==> config.mk <==
export PLATFORM = asap7
export DESIGN_NAME = stopwatch_ctrl_lap
export DESIGN_NICKNAME = d
export VERILOG_FILES = /design/src/rtl/stopwatch_ctrl_lap.sv
export SDC_FILE = /design/constraint.sdc
export NUM_CORES = 1
export LEC_CHECK = 0
export BUFFER_PORTS_ARGS = -buffer_cell BUFx2_ASAP7_75t_R
export CAP_MARGIN = 5
export CORE_ASPECT_RATIO = 0.7
export CORE_MARGIN = 0.75
export CORE_UTILIZATION = 33
export CORNER = WC
export CTS_BUF_LIST = BUFx4_ASAP7_75t_R BUFx8_ASAP7_75t_R
export CTS_CLUSTER_DIAMETER = 50
export DETAILED_ROUTE_END_ITERATION = 10
export PLACE_DENSITY = 0.52
export SLEW_MARGIN = 20
export SYNTH_ARGS = -nofsm -noshare
export SYNTH_HDL_FRONTEND = slang
export SYNTH_SLANG_ARGS = --single-unit
==> constraint.sdc <==
# times in ps, capacitances in fF
create_clock -name clk -period 790 [get_ports clk]
set_input_delay 39.5 -clock clk [delete_from_list [all_inputs] [get_ports clk]]
set_output_delay 39.5 -clock clk [all_outputs]
set_load 5 [all_outputs]
==> src/rtl/stopwatch_ctrl_lap.sv <==
// stopwatch_ctrl_lap: IDLE/RUNNING/PAUSED run control with a tick prescaler,
// a CNT_W-bit elapsed counter and a first-word-fall-through lap FIFO.
// Optional build macro: OVERFLOW_SAT_EN makes elapsed saturate at all-ones
// (the overflowing tick holds the value and forces PAUSED). When the macro is
// undefined, elapsed wraps to 0.
module stopwatch_ctrl_lap #(
   parameter int CNT_W     = 16,
   parameter int PRESCALE  = 100000,
   parameter int LAP_DEPTH = 4,
   parameter int LAP_AW    = 2
) (
   input  logic              clk,
   input  logic              rst,
   input  logic              start,
   input  logic              pause,
   input  logic              clear,
   input  logic              lap,
   input  logic              lap_rd,
   output logic              enable,
   output logic [1:0]        state,
   output logic              tick,
   output logic [CNT_W-1:0]  elapsed,
   output logic              lap_valid,
   output logic [CNT_W-1:0]  lap_data,
   output logic [LAP_AW:0]   lap_count,
   output logic              lap_overflow
);

   typedef enum logic [1:0] {
      IDLE    = 2'b00,
      RUNNING = 2'b01,
      PAUSED  = 2'b10,
      ILLEGAL = 2'b11
   } state_t;

   localparam int                PW      = (PRESCALE > 2) ? $clog2(PRESCALE) : 1;
   localparam logic [PW-1:0]     PRE_MAX = PW'(PRESCALE - 1);
   localparam logic [LAP_AW:0]   DEPTH_C = (LAP_AW + 1)'(LAP_DEPTH);

   state_t              state_q, state_d;
   logic [PW-1:0]       presc_q, presc_d;
   logic [CNT_W-1:0]    elapsed_q, elapsed_d;

   logic [CNT_W-1:0]    lap_mem_q [LAP_DEPTH];
   logic [LAP_AW-1:0]   wr_ptr_q, wr_ptr_d;
   logic [LAP_AW-1:0]   rd_ptr_q, rd_ptr_d;
   logic [LAP_AW:0]     count_q, count_d;
   logic                ovf_q, ovf_d;

   logic wipe, running, tick_w;
   logic push_req, push, pop, full;

   // An illegal state encoding is recovered exactly like a clear command.
   assign wipe    = clear || (state_q == ILLEGAL);
   assign running = (state_q == RUNNING);
   assign tick_w  = running && (presc_q == PRE_MAX);

   // Laps are taken only while a measurement is live; a coincident clear wins.
   assign push_req = lap && !wipe && ((state_q == RUNNING) || (state_q == PAUSED));
   assign pop      = lap_rd && (count_q != '0) && !wipe;
   assign full     = (count_q == DEPTH_C);
   // A pop in the same cycle frees the slot, so a full FIFO can still accept.
   assign push     = push_req && (!full || pop);

   // Run-control next state, prescaler and elapsed counter.
   always_comb begin
      state_d   = state_q;
      presc_d   = presc_q;
      elapsed_d = elapsed_q;
      if (wipe) begin
         state_d   = IDLE;
         presc_d   = '0;
         elapsed_d = '0;
      end else begin
         case (state_q)
            IDLE:    if (start) state_d = RUNNING;
            RUNNING: if (pause) state_d = PAUSED;
            PAUSED:  if (start) state_d = RUNNING;
            default: state_d = IDLE;
         endcase
         // The prescaler only moves while running, so a resume continues the
         // partial period; a tick in a pause cycle still counts.
         if (running) begin
            if (tick_w) begin
               presc_d = '0;
`ifdef OVERFLOW_SAT_EN
               if (&elapsed_q) state_d = PAUSED;
               else            elapsed_d = elapsed_q + CNT_W'(1);
`else
               elapsed_d = elapsed_q + CNT_W'(1);
`endif
            end else begin
               presc_d = presc_q + PW'(1);
            end
         end
      end
   end

   // Lap FIFO pointers, occupancy and sticky overflow.
   always_comb begin
      wr_ptr_d = wr_ptr_q;
      rd_ptr_d = rd_ptr_q;
      count_d  = count_q;
      ovf_d    = ovf_q;
      if (wipe) begin
         wr_ptr_d = '0;
         rd_ptr_d = '0;
         count_d  = '0;
         ovf_d    = 1'b0;
      end else begin
         if (push) wr_ptr_d = wr_ptr_q + LAP_AW'(1);
         if (pop)  rd_ptr_d = rd_ptr_q + LAP_AW'(1);
         case ({push, pop})
            2'b10:   count_d = count_q + (LAP_AW + 1)'(1);
            2'b01:   count_d = count_q - (LAP_AW + 1)'(1);
            default: count_d = count_q;
         endcase
         if (push_req && full && !pop) ovf_d = 1'b1;
      end
   end

   // Control and FIFO bookkeeping registers.
   always_ff @(posedge clk or negedge rst) begin
      if (!rst) begin
         state_q   <= IDLE;
         presc_q   <= '0;
         elapsed_q <= '0;
         wr_ptr_q  <= '0;
         rd_ptr_q  <= '0;
         count_q   <= '0;
         ovf_q     <= 1'b0;
      end else begin
         state_q   <= state_d;
         presc_q   <= presc_d;
         elapsed_q <= elapsed_d;
         wr_ptr_q  <= wr_ptr_d;
         rd_ptr_q  <= rd_ptr_d;
         count_q   <= count_d;
         ovf_q     <= ovf_d;
      end
   end

   // Lap storage; contents are only visible through lap_data when non-empty.
   always_ff @(posedge clk) begin
      if (push) lap_mem_q[wr_ptr_q] <= elapsed_q;
   end

   assign state        = state_q;
   assign enable       = running;
   assign tick         = tick_w;
   assign elapsed      = elapsed_q;
   assign lap_valid    = (count_q != '0);
   assign lap_data     = lap_valid ? lap_mem_q[rd_ptr_q] : '0;
   assign lap_count    = count_q;
   assign lap_overflow = ovf_q;

endmodule

* Yosys cells after proc, flatten, opt, wreduce, memory -nomap -nowiden
Memories as Yosys holds them, arrays and structs flattened.
Index checks and enable logic that the tools add are counted.
** Word-level totals
- Word-level logic and storage cells :: 69
- Memories :: 1
- Memory bits (read-only) :: 0
- Bits in writable memories :: 64
- Latch bits :: 0
- Flip-flop bits (word level) :: 43
** Memory list
- lap_mem_q :: depth 4, bits a word 16, read ports 1, clocked after memory_dff 0, wr ports 1, RTL line 44 : logic [CNT_W-1:0] lap_mem_q [LAP_DEPTH];
** Cells by class
- Shifts and indexed selects :: 0
- Reduce and logical (&&, ||, !) cells :: 25
- Multiply operators :: 0
- Divide/modulo/power cells :: 0
- $lt $le $gt $ge :: 0
- Bitwise operators :: 0
- Multiplexer cells :: 21
- Equality and inequality tests :: 9
- Add/subtract/negate cells :: 6
** Operators with widths (number)
- 16-bit two-way mux :: 4
- 17-bit two-way mux :: 3
- 17-bit by 1-bit adder with 17-bit output, second input constant :: 1
- 17-bit == test, second input constant :: 1
- 16-bit by 1-bit adder with 16-bit output, second input constant :: 1
- 2-bit two-way mux :: 7
- 2-bit nonzero test :: 5
- 1-bit logical AND :: 8
- 2-bit == test, second input constant :: 3
- 3-bit one-hot mux with 2 select lines :: 1
- 3-bit nonzero test :: 2
- 2-bit by 1-bit adder with 2-bit output, second input constant :: 2
- 2-bit by 1-bit == test with 1-bit output, second input constant :: 2
- 1-bit two-way mux :: 4
- 2-bit one-hot mux with 2 select lines :: 1
- 2-bit AND reduction :: 2
- 3-bit by 1-bit adder with 3-bit output, second input constant :: 1
- 3-bit == test, second input constant :: 1
- 1-bit logical NOT :: 3
- 1-bit logical OR :: 3
- 3-bit two-way mux :: 1
- 3-bit by 1-bit != test with 1-bit output, second input constant :: 1
- 3-bit != test, second input constant :: 1
- 3-bit by 1-bit subtractor with 3-bit output, second input constant :: 1
- other kinds (2) :: 2

* Depth between registers and ports, before layout
Gate-level depths: netlist (run 1).
- Depth in word-level cells :: 9
- Depth in mapped cells :: 8
- Mapped depth without buffers :: 5

* Worst setup path before layout (run 1)
No wires, ideal clock.
- Kind :: register to register
- Start point :: reg presc_q[0]
- End point :: reg elapsed_q[13] (netlist: elapsed[13])
- Period minus slack after synthesis :: 528.0 ps
- Setup time :: 38.7 ps
- Buffers on the path :: 3
- Stages on the path, launching flop included :: 9
- Arrival time :: 489.3 ps
- Slack :: 262.0 ps
- Path through :: DFFASRHQNx1 BUFx6f OR5x1 OR5x1 OR4x1 BUFx3 BUFx3 OR3x1 AOI21x1
** Between the ends
- Cells in the longest elaborated chain, start to end :: 4
** Ends and longest elaborated chain
- start: declaration :: RTL line 41 : logic [PW-1:0] presc_q, presc_d;
- start signal: assignment :: RTL line 134 : presc_q <= presc_d;
- 17-bit == test :: RTL line 56 : assign tick_w = running && (presc_q == PRE_MAX);
- 1-bit logical AND :: RTL line 56
- 2-bit nonzero test (no line)
- 2-bit AND reduction (no line)
- end signal: assignment :: RTL line 135 : elapsed_q <= elapsed_d;
- end: declaration :: RTL line 42 : logic [CNT_W-1:0] elapsed_q, elapsed_d;
No other way between the ends.
A chain may end at the register's enable or synchronous reset.

* Worst setup path in the final report (run 1)
- Start point :: reg presc_q[0]
- End point :: out tick
** Between the ends
- Cells in the longest elaborated chain, start to end :: 2
** Ends and longest elaborated chain
- 17-bit == test :: RTL line 56
- 1-bit logical AND :: RTL line 56
- end: declaration :: RTL line 21 : output logic tick,
No other way between the ends.

==> run summary, run 1 <==
Status = complete, no violations
Post-route minimum period = 627.8 ps
Worst Path Buf+Inv = 2
Synth cell types = 30
Register bit total from synthesis = 107
Seq pwr share = 49.8%
Maxcap violations = 0
Layout cell share with drive strength beyond 1 = 35.45%
Root buffer cell = BUFx4
CP Capture Type = output pin
RePlAce Congestion = 0.5552
First-pass GRT wire length = 2500 um
Clock Pin Slew Worst Setup and Hold Paths = 48 ps
Antenna Cells = 0
Worst reg-to-reg setup slack = 179 ps
Vias in the first global route = 4,945
Sw Ratio = 32.02%
Maximum clock rate = 1593 MHz
Register-to-Register Path Depth = 7
Clk_skew = 8.754 ps
Most frequent cells in the layout = NAND2x1, OA21x2, INVx1, BUFx2, DFFHQNx1
Leak Pwr = 1002 nW
Startpoint class of the critical path = flop
Clock Power Share = 22.5%
CP cell instances = OR5x1 > OR5x1 > OR3x1 > INVx1 > BUFx2
Largest net degree at the start of global routing = 33
Die width = 20.18 um
Setup violators final = 0
Iter 0 DRT Violations = 122
Peak VDD IR = 1.086 mV
CP max-delay cell = DFFASRHQNx1
Dpl cells = 762
WS Path Type = reg -> out
CP max FO = 10
Total gr overflow = 0
H-tree depth = 3
GRT Util Overall = 6.606%
Post-synthesis compound-gate area fraction = 23.22%
Die H = 14.58 um
Post-DP HPWL = 1091 um
Most used cell, CP = OR5x1
Vias per cell = 6.997
Main combinational cell family by area after synthesis = compound AO/OA/AOI/OAI gates
CTS max path bufs = 2
Fraction of the yosys area taken by sequential cells = 43.36%
Number of synthesis warnings = 1
IO Count = 48
Switching power = 0.00008763 W
Row count = 48
Die area = 294.2 um^2
Tightest Pin Transition = 233.0 ps
Period utilization = 79.47%
Sink Count = 107
Dpl cell area = 85.64 um^2
CP required = 751 ps
Worst Hold Class = in -> async
Wire per inst = 1.997 um
Worst path top cell family by delay = simple AND/OR/NAND/NOR gates
Design area = 88.03 um^2
Layout Area Growth over Synthesis = 9.187%
CTS buffer count = 9
Worst r2r src = presc_q[0]
DR vias = 5,528
FF-to-FF End = elapsed[11]
Initial Util = 33.39%
Design Power = 0.0002737 W
Routed WL = 1578 um
Most common cell after layout, fill and taps aside = NAND2x1
Fin. max-slew vios = 0
Comb pwr share = 27.6%
Relative slew margins = 27.18%
# resized after CTS = 0
Drt pass-1 iters = 3
Cell Pwr Density = 3109 mW/mm^2
Post-synthesis adder-cell area fraction = 0%
Core Region = 241.4 um^2
RSZ-0062 raised after global routing = false
Cell count after synthesis = 619
Crit path DAT = 588 ps
PortBufs = 47
Drc violations = 0
Highest cell delay on the worst timing path = 134 ps
Post-synthesis xor/xnor area fraction = 1.591%
Post-Syn Area per Cell = 0.1303 um^2
TNS Setup = 0 ps
Cell-internal power = 0.0001851 W
Post-Layout Cell Count = 790
CTS tree = done
Nets = 696
Simple-gate share of the synthesized area = 22.97%
Cell Area, Synth = 80.63 um^2
Min Hold Slack = 7.332 ps
Skew-Pair Late Insertion Delay = 101 ps
Post-route ant nets = 0
Final hold violation count = 0
## repair_timing
action / CTS / global route
hold buffers: 10 / 0
setup buffers: 0 / 0
endpoints found under the hold margin: 23 / 0
## worst min-delay path, delay by kind of cell
family / cells / cell delay (ps)
buf+inv: 3 / 125
## worst max-delay path by stage
stage                     from         endpoint  slack, ps  cells past startpoint
finish              presc_q[0]             tick        162                      5
detailed placement    state[0]  lap_mem_q[2][1]        193                      6
floorplan           presc_q[0]      elapsed[13]        262                      8
global placement      state[0]  lap_mem_q[2][1]        197                      6
CTS                 presc_q[0]             tick        154                      5
global route        presc_q[0]             tick        136                      5
## metal layers
layer / vias to the layer above / wire (um) / track usage, %
M6: 0 / 0 / 0
M2: 3097 / 732 / 16.76
M5: 2 / 32 / 1.606
M1: 2157 / - / -
M7: - / 0 / 0
M4: 43 / 99 / 2.061
M3: 229 / 712 / 11.95
## power groups by stage
stage                     registers (W)  logic (W)  clock network [W]
after floorplan                0.000138  0.0000664                  0
after global placement         0.000140  0.0000749                  0
after detailed placement       0.000141  0.0000752                  0
after CTS                      0.000136  0.0000763          0.0000634
after global routing           0.000137  0.0000799          0.0000667
final                          0.000136  0.0000757          0.0000617
## synthesized netlist by cell type (all sizes together)
cell / n / area share (%)
DFFASRHQN: 43 / 20
XOR2: 1 / 0.20
TIEHI: 1 / 0.054
XNOR2: 7 / 1.4
NAND3: 1 / 0.20
OR5: 4 / 0.58
AND3: 18 / 2.0
AND5: 2 / 0.29
AND4: 5 / 0.63
AO21: 12 / 1.3
OR3: 27 / 2.9
AND2: 8 / 0.87
DFFHQN: 64 / 23
OR4: 13 / 1.6
OA21: 88 / 11
AOI211: 2 / 0.43
NAND2: 92 / 10
INV: 73 / 4.0
OA211: 35 / 5.1
OA22: 1 / 0.18
BUF: 52 / 4.8
NOR2: 13 / 1.4
AO221: 1 / 0.18
AO32: 6 / 0.87
AOI21: 6 / 0.87
NOR3: 1 / 0.20
OR2: 21 / 2.3
OAI21: 22 / 3.2
## flip-flops by register name (all words and copies together) (netlist names)
signal and count:
lap_mem_q 64, presc_q 17, elapsed 16, lap_count 3, rd_ptr_q 2, state 2
wr_ptr_q 2, lap_overflow 1
## metrics by stage
step / util, % / setup WS [ps]
2_1_floorplan: - / 262.0
3_3_place_gp: 35.47 / 196.8
3_5_place_dp: 35.47 / 193.4
4_1_cts: 36.36 / 153.9
5_1_grt: 36.46 / 135.6
6_report: 36.46 / 162.2
## area by class of cell
| type | count | area [um^2] |
|---|---|---|
| sequential | 107 | 34.96 |
| timing repair buffer | 69 | 5.249 |
| tap | 96 | 2.799 |
| clock inverter | 6 | 0.4082 |
| clock buffer | 10 | 1.021 |
| fill | 1192 | 153.4 |
| multi-input combinational | 386 | 38.52 |
| inverter | 73 | 3.193 |
| tie | 43 | 1.881 |
## kinds of logic (layout without fill, tap and decap cells)
| logic type | after synthesis | after routing |
|---|---|---|
| buffers and inverters | 125 | 158 |
| flip-flops | 107 | 107 |
| AO/OA/AOI/OAI | 173 | 173 |
| other | 1 | 43 |
| AND/OR/NAND/NOR | 205 | 205 |
| XOR/XNOR | 8 | 8 |
Power figures use the tool's default switching activity.
==> inputs of run 2 (changes only) <==
--- a/config.mk
+++ b/config.mk
@@ -14,7 +14,7 @@
 export CTS_BUF_LIST = BUFx4_ASAP7_75t_R BUFx8_ASAP7_75t_R
 export CTS_CLUSTER_DIAMETER = 50
 export DETAILED_ROUTE_END_ITERATION = 10
-export PLACE_DENSITY = 0.52
+export PLACE_DENSITY = 0.54
 export SLEW_MARGIN = 20
 export SYNTH_ARGS = -nofsm -noshare
 export SYNTH_HDL_FRONTEND = slang
==> constraint.sdc (replaced) <==
# times in ps, capacitances in fF
create_clock -name clk -period 519 [get_ports clk]
set_input_delay 25.95 -clock clk [delete_from_list [all_inputs] [get_ports clk]]
set_output_delay 25.95 -clock clk [all_outputs]
set_load 5 [all_outputs]
==> run 2 against run 1 <==
The flow now finishes with violations (negative hold slack, negative setup slack). Worst setup slack worse by 170 ps. Sequential share of layout area is 1.6 points lower. Hold slack worse by 7.7 ps. Final area is 4.2% higher. Routed wire length is 2.6% higher. Sequential power is 50% higher. Count of clock-buffer cells in the layout stayed put. First-iteration DRC count is 16% lower. Critical path depth is 2 higher. Critical endpoint is now elapsed[13]. Largest cell class unchanged. Largest power group unchanged.
==> run summary, run 2 (synthesis results as in run 1) <==
Status = finished, violations left
Violated checks = negative hold slack, negative setup slack
CTS tree = done
Layout cell share with drive strength beyond 1 = 39.51% (+4.1 points)
Worst path top cell family by delay = simple AND/OR/NAND/NOR gates
Startpoint class of the critical path = flop
Post-DP HPWL = 1133 um (+3.8%)
Drc violations = 0 (unchanged)
CP Capture Type = flop
Min Hold Slack = -0.3985 ps (-7.730 ps)
Post-route minimum period = 526.5 ps
Drt pass-1 iters = 4 (+1)
Layout Area Growth over Synthesis = 13.74%
Fin. max-slew vios = 0 (unchanged)
CP required = 586 ps (-164 ps)
Vias per cell = 6.831 (-2.4%)
M2 Usage GRT = 16.51% (-0.25 points)
Die area = 294.2 um^2 (unchanged)
RePlAce Congestion = 0.5574 (+0.40%)
Max FFs per register = 64 (unchanged)
Worst Hold Class = in -> async
CP max FO = 6 (-4)
Place WS = 20.60 ps (-172.8 ps)
Design Power = 0.0004275 W (+56%)
Die width = 20.18 um (unchanged)
Clk_skew = 8.465 ps (-0.2884 ps)
GRT Util Overall = 6.808% (+0.20 points)
Worst r2r src = presc_q[0]
FF-to-FF End = elapsed[13]
Sink Count = 107 (unchanged)
Row count = 48 (unchanged)
Final hold violation count = 2 (+2)
Most used cell, CP = OR5x1
Skew-Pair Late Insertion Delay = 101 ps (about the same)
Wire per inst = 1.939 um (-2.9%)
CTS buffer count = 9 (unchanged)
Leak Pwr = 1077 nW (+7.5%)
M4 Track Usage GR = 2.286% (+0.22 points)
Register-to-Register Path Depth = 7 (unchanged)
Worst Path Buf+Inv = 2 (unchanged)
Maxcap violations = 0 (unchanged)
Cell Pwr Density = 4662 mW/mm^2 (+50%)
Setup violators final = 4 (+4)
IO Count = 48 (unchanged)
Initial Util = 33.39% (unchanged)
Routed WL = 1619 um (+2.6%)
WS Path Type = reg -> reg
Most common cell after layout, fill and taps aside = BUFx2
Clock Pin Slew Worst Setup and Hold Paths = 49 ps (+2 ps)
Vias in the first global route = 5,129 (+3.7%)
Peak VDD IR = 1.689 mV (+56%)
Largest Register = lap_mem_q
Largest net degree at the start of global routing = 33 (unchanged)
Tightest Pin Transition = 198.9 ps (-34.10 ps)
PortBufs = 47 (unchanged)
H-tree depth = 3 (unchanged)
Period utilization = 101.4%
Crit path DAT = 594 ps (+6 ps)
Relative slew margins = 37.84% (+11 points)
CP cell instances = OR5x1 > OR5x1 > BUFx2 > OR4x1 > BUFx3 > OR3x1 > AOI21x1
GR Layer Usage M3 = 12.91% (+0.96 points)
Post-route ant nets = 0 (unchanged)
Root buffer cell = BUFx4
RSZ-0062 raised after global routing = true
Maximum clock rate = 1899 MHz
CP max-delay cell = DFFASRHQNx1
Core Region = 241.4 um^2 (unchanged)
Iter 0 DRT Violations = 102 (-16%)
Worst reg-to-reg setup slack = -7 ps (-186 ps)
Nets = 741 (+6.5%)
Final WS setup = -7.477 ps (-169.7 ps)
Most frequent cells in the layout = BUFx2, NAND2x1, OA21x2, INVx1, DFFHQNx1
DR vias = 5,704 (+3.2%)
Total gr overflow = 0 (unchanged)
Gr busiest metal = M2
First-pass GRT wire length = 2541 um (+1.6%)
Die H = 14.58 um (unchanged)
Highest cell delay on the worst timing path = 100 ps (-34 ps)
CTS max path bufs = 2 (unchanged)
Antenna Cells = 0 (unchanged)
## run 2: cell types whose count changed in the layout (fill, tap and decap cells not counted)
cell / change
BUFx2: +38
BUFx3: +6
BUFx4: -1
BUFx4f: -2
BUFx6f: +3
BUFx8: +1
INVx2: -1
INVx3: -2
INVx4: +1
INVx5: +2
OR3x1: -1
OR3x2: +1
## run 2: where the power goes
part | internal (W) | leakage, nW | switching (W)
Clock | 0.0000341 | 25.9 | 0.0000655
Combinational | 0.0000641 | 779 | 0.0000593
Sequential | 0.000191 | 273 | 0.0000126
## run 2: how the worst max path moves through the flow
stage	end	depth (start not counted)	slack (ps)	startpoint
after floorplan	elapsed[11]	8	-5	presc_q[0]
after global placement	elapsed[14]	6	27	presc_q[4]
after detailed placement	elapsed[13]	6	21	presc_q[4]
after CTS	tick	6	-32	presc_q[4]
after global routing	elapsed[13]	7	-13	presc_q[0]
final	elapsed[13]	7	-7	presc_q[0]
## run 2: routing by layer
metal	part of all wire, %	wire length [um]
M7	0	0
M6	0	0
M5	2.1	34
M4	6.5	106
M3	46	752
M2	45	726
## run 2: final cells by class
type                    count  area [um^2]
clock buffers              10        1.094
multi-input cells         386        38.53
flip-flops and latches    107        34.96
inverters                  73        3.193
fillers                  1187        149.7
clock inverters             6       0.4957
repair buffers            114        8.748
tie cells                  43        1.881
well taps                  96        2.799
## run 2: through the flow
step / utilization [%] / instance area [um^2] / TNS (ps) / instances
6_report: 37.98 / 91.71 / -15.14 / 835
5_1_grt: 37.98 / 91.71 / -58.56 / 835
4_1_cts: 37.89 / 91.47 / -47.78 / 832
3_5_place_dp: 36.60 / 88.37 / 0 / 797
3_3_place_gp: 36.60 / 88.37 / 0 / 797
2_1_floorplan: - / 82.49 / -13.33 / 661
## run 2: what timing repair did
action / in CTS / in global routing
resized for setup: 4 / 1
endpoints found under the hold margin: 35 / 0
setup buffers: 5 / 4
setup endpoints to repair: 17 / 25
hold buffers: 14 / 0
pin swaps: 2 / 3
## run 2: worst min-delay path, delay by kind of cell
family	cells	cell delay [ps]
buf+inv	4	130
==> inputs of run 3 (changes only) <==
--- a/config.mk
+++ b/config.mk
@@ -14,7 +14,8 @@
 export CTS_BUF_LIST = BUFx4_ASAP7_75t_R BUFx8_ASAP7_75t_R
 export CTS_CLUSTER_DIAMETER = 50
 export DETAILED_ROUTE_END_ITERATION = 10
-export PLACE_DENSITY = 0.54
+export PLACE_DENSITY = 0.51
+export SKIP_CTS_REPAIR_TIMING = 1
 export SLEW_MARGIN = 20
 export SYNTH_ARGS = -nofsm -noshare
 export SYNTH_HDL_FRONTEND = slang
==> run 3 against run 2 <==
Critical path type unchanged. Count of clock-buffer cells in the layout shrank 1. Final cell count grew 0.72%. Critical path depth is the same. Worst setup slack lost 3.2 ps. Sequential share of layout area shrank 0.28 points. Global-route usage grew 0.14 points. Critical endpoint is now elapsed[5]. Combinational power is essentially flat. The flow finishes with violations (negative setup slack). First-iteration DRC count grew 28%. Die area is the same. Non-clock buffer count grew 6. Register-to-register slack lost 3 ps.
==> run summary, run 3 (synthesis results as in run 1) <==
Fin. max-slew vios = 0 (unchanged)
IO Count = 48 (unchanged)
Clk_skew = 9.371 ps (+0.9059 ps)
Worst Hold Class = in -> reg
Vias in the first global route = 5,307 (+3.5%)
Antenna Cells = 0 (unchanged)
Die H = 14.58 um (unchanged)
Status = finished, violations left
Maxcap violations = 0 (unchanged)
Core Region = 241.4 um^2 (unchanged)
Routed WL = 1634 um (+0.93%)
Largest net degree at the start of global routing = 35 (+6.1%)
Peak VDD IR = 1.797 mV (+6.4%)
Dpl cell area = 88.57 um^2 (+0.23%)
Period utilization = 102.1% (+0.62 points)
RePlAce Congestion = 0.5506 (-1.2%)
Vias per cell = 6.889 (+0.85%)
Nets = 747 (+0.81%)
Min-delay src = lap_rd
Leak Pwr = 1096 nW (+1.7%)
Final WS setup = -10.67 ps (-3.195 ps)
Relative slew margins = 39.48% (+1.6 points)
CTS tree = done
Initial Util = 33.39% (unchanged)
Most frequent cells in the layout = BUFx2, NAND2x1, OA21x2, INVx1, DFFHQNx1
Sink Count = 107 (unchanged)
GRT Util Overall = 6.947% (+0.14 points)
CTS buffer count = 9 (unchanged)
Layout cell share with drive strength beyond 1 = 40.27% (+0.76 points)
Post-route ant nets = 0 (unchanged)
Drt pass-1 iters = 2 (-2)
Violated checks = negative setup slack
Design Power = 0.0004236 W (-0.93%)
Row count = 48 (unchanged)
H-tree depth = 3 (unchanged)
Design area = 92.39 um^2 (+0.75%)
Largest Register = lap_mem_q
Cell Pwr Density = 4584 mW/mm^2 (-1.7%)
Final hold violation count = 0 (-2)
Clock Pin Slew Worst Setup and Hold Paths = 50 ps (about the same)
CP required = 594 ps (+8 ps)
CP max FO = 7 (+1)
Crit path DAT = 605 ps (+11 ps)
Setup violators final = 8 (+4)
Most common cell after layout, fill and taps aside = BUFx2
Drc violations = 0 (unchanged)
Wire per inst = 1.943 um (+0.21%)
Fillcell total = 1,210 (+1.9%)
Tightest Pin Transition = 193.7 ps (-5.253 ps)
Die width = 20.18 um (unchanged)
Startpoint class of the critical path = flop
Worst r2r src = presc_q[3]
PortBufs = 47 (unchanged)
CTS max path bufs = 2 (unchanged)
Total gr overflow = 0 (unchanged)
WS Path Type = reg -> reg
Max FFs per register = 64 (unchanged)
CP Capture Type = flop
Hold endpoint = lap_count[1]
Post-route minimum period = 529.7 ps (+3.195 ps)
Die area = 294.2 um^2 (unchanged)
Layout Area Growth over Synthesis = 14.59%
Skew-Pair Late Insertion Delay = 102 ps (about the same)
Iter 0 DRT Violations = 131 (+28%)
DR vias = 5,794 (+1.6%)
Worst reg-to-reg setup slack = -11 ps (-3 ps)
First-pass GRT wire length = 2609 um (+2.7%)
Root buffer cell = BUFx4
FF-to-FF End = elapsed[5]
RSZ-0062 raised after global routing = true
Register-to-Register Path Depth = 7 (unchanged)
Worst hold stages = 5
Maximum clock rate = 1888 MHz (-0.60%)
Post-DP HPWL = 1133 um (about the same)
run 3: cell count changes in the layout (fill, tap and decap cells not counted), sizes merged:
cell	previous run	this run
BUF	124	129
INV	79	80
run 3: layout make-up:
type | instances | area [um^2] | share of cell area (%)
tap | 96 | 2.799 | 3.030
clock inverter | 7 | 0.5540 | 0.5997
tie | 43 | 1.881 | 2.036
multi-input combinational | 386 | 38.55 | 41.72
clock buffer | 9 | 0.9185 | 0.9942
timing repair buffer | 120 | 9.521 | 10.30
sequential | 107 | 34.96 | 37.84
inverter | 73 | 3.208 | 3.472
run 3: how the worst max path moves through the flow:
stage	start	end	cells after the start
2_1_floorplan	presc_q[0]	elapsed[11]	8
3_3_place_gp	presc_q[4]	elapsed[8]	6
3_5_place_dp	presc_q[4]	elapsed[8]	6
4_1_cts	presc_q[4]	tick	6
5_1_grt	presc_q[0]	elapsed[13]	7
6_report	presc_q[3]	elapsed[5]	7
run 3: per-layer routing:
metal	vias up	global-route usage [%]	routed length (um)
M5	0	1.733	37
M3	229	13.14	742
M7	-	0	0
M2	3262	17.05	761
M6	0	0	0
M1	2259	-	-
M4	44	2.048	93
run 3: power by group:
part	switching (W)	total (W)	internal, W	leakage (nW)
registers	0.0000124	0.000204	0.000191	273
logic	0.0000591	0.000124	0.0000641	800
clock network	0.0000664	0.0000960	0.0000296	23.3
total	0.000138	0.000424	0.000284	1100
run 3: per-stage QoR:
| stage | setup TNS (ps) | hold WS (ps) | util [%] | worst slack (ps) | std cells |
|---|---|---|---|---|---|
| 2_1_floorplan | -13.33 | -2.298 | - | -4.990 | 661 |
| 3_3_place_gp | 0 | 47.77 | 36.68 | 16.26 | 799 |
| 3_5_place_dp | 0 | 49.18 | 36.68 | 11.12 | 799 |
| 4_1_cts | -277.9 | -72.80 | 37.29 | -69.94 | 815 |
| 5_1_grt | -112.9 | 4.799 | 38.27 | -16.42 | 841 |
| 6_report | -60.18 | 10.11 | 38.27 | -10.67 | 841 |
run 3: critical path, cell delays in order (launching register included):
cell	delay (ps)
DFFASRHQNx1	101
OR5x1	83
OR5x1	84
BUFx3	36
OR4x2	89
BUFx2	42
XNOR2x2	42
AND2x2	28
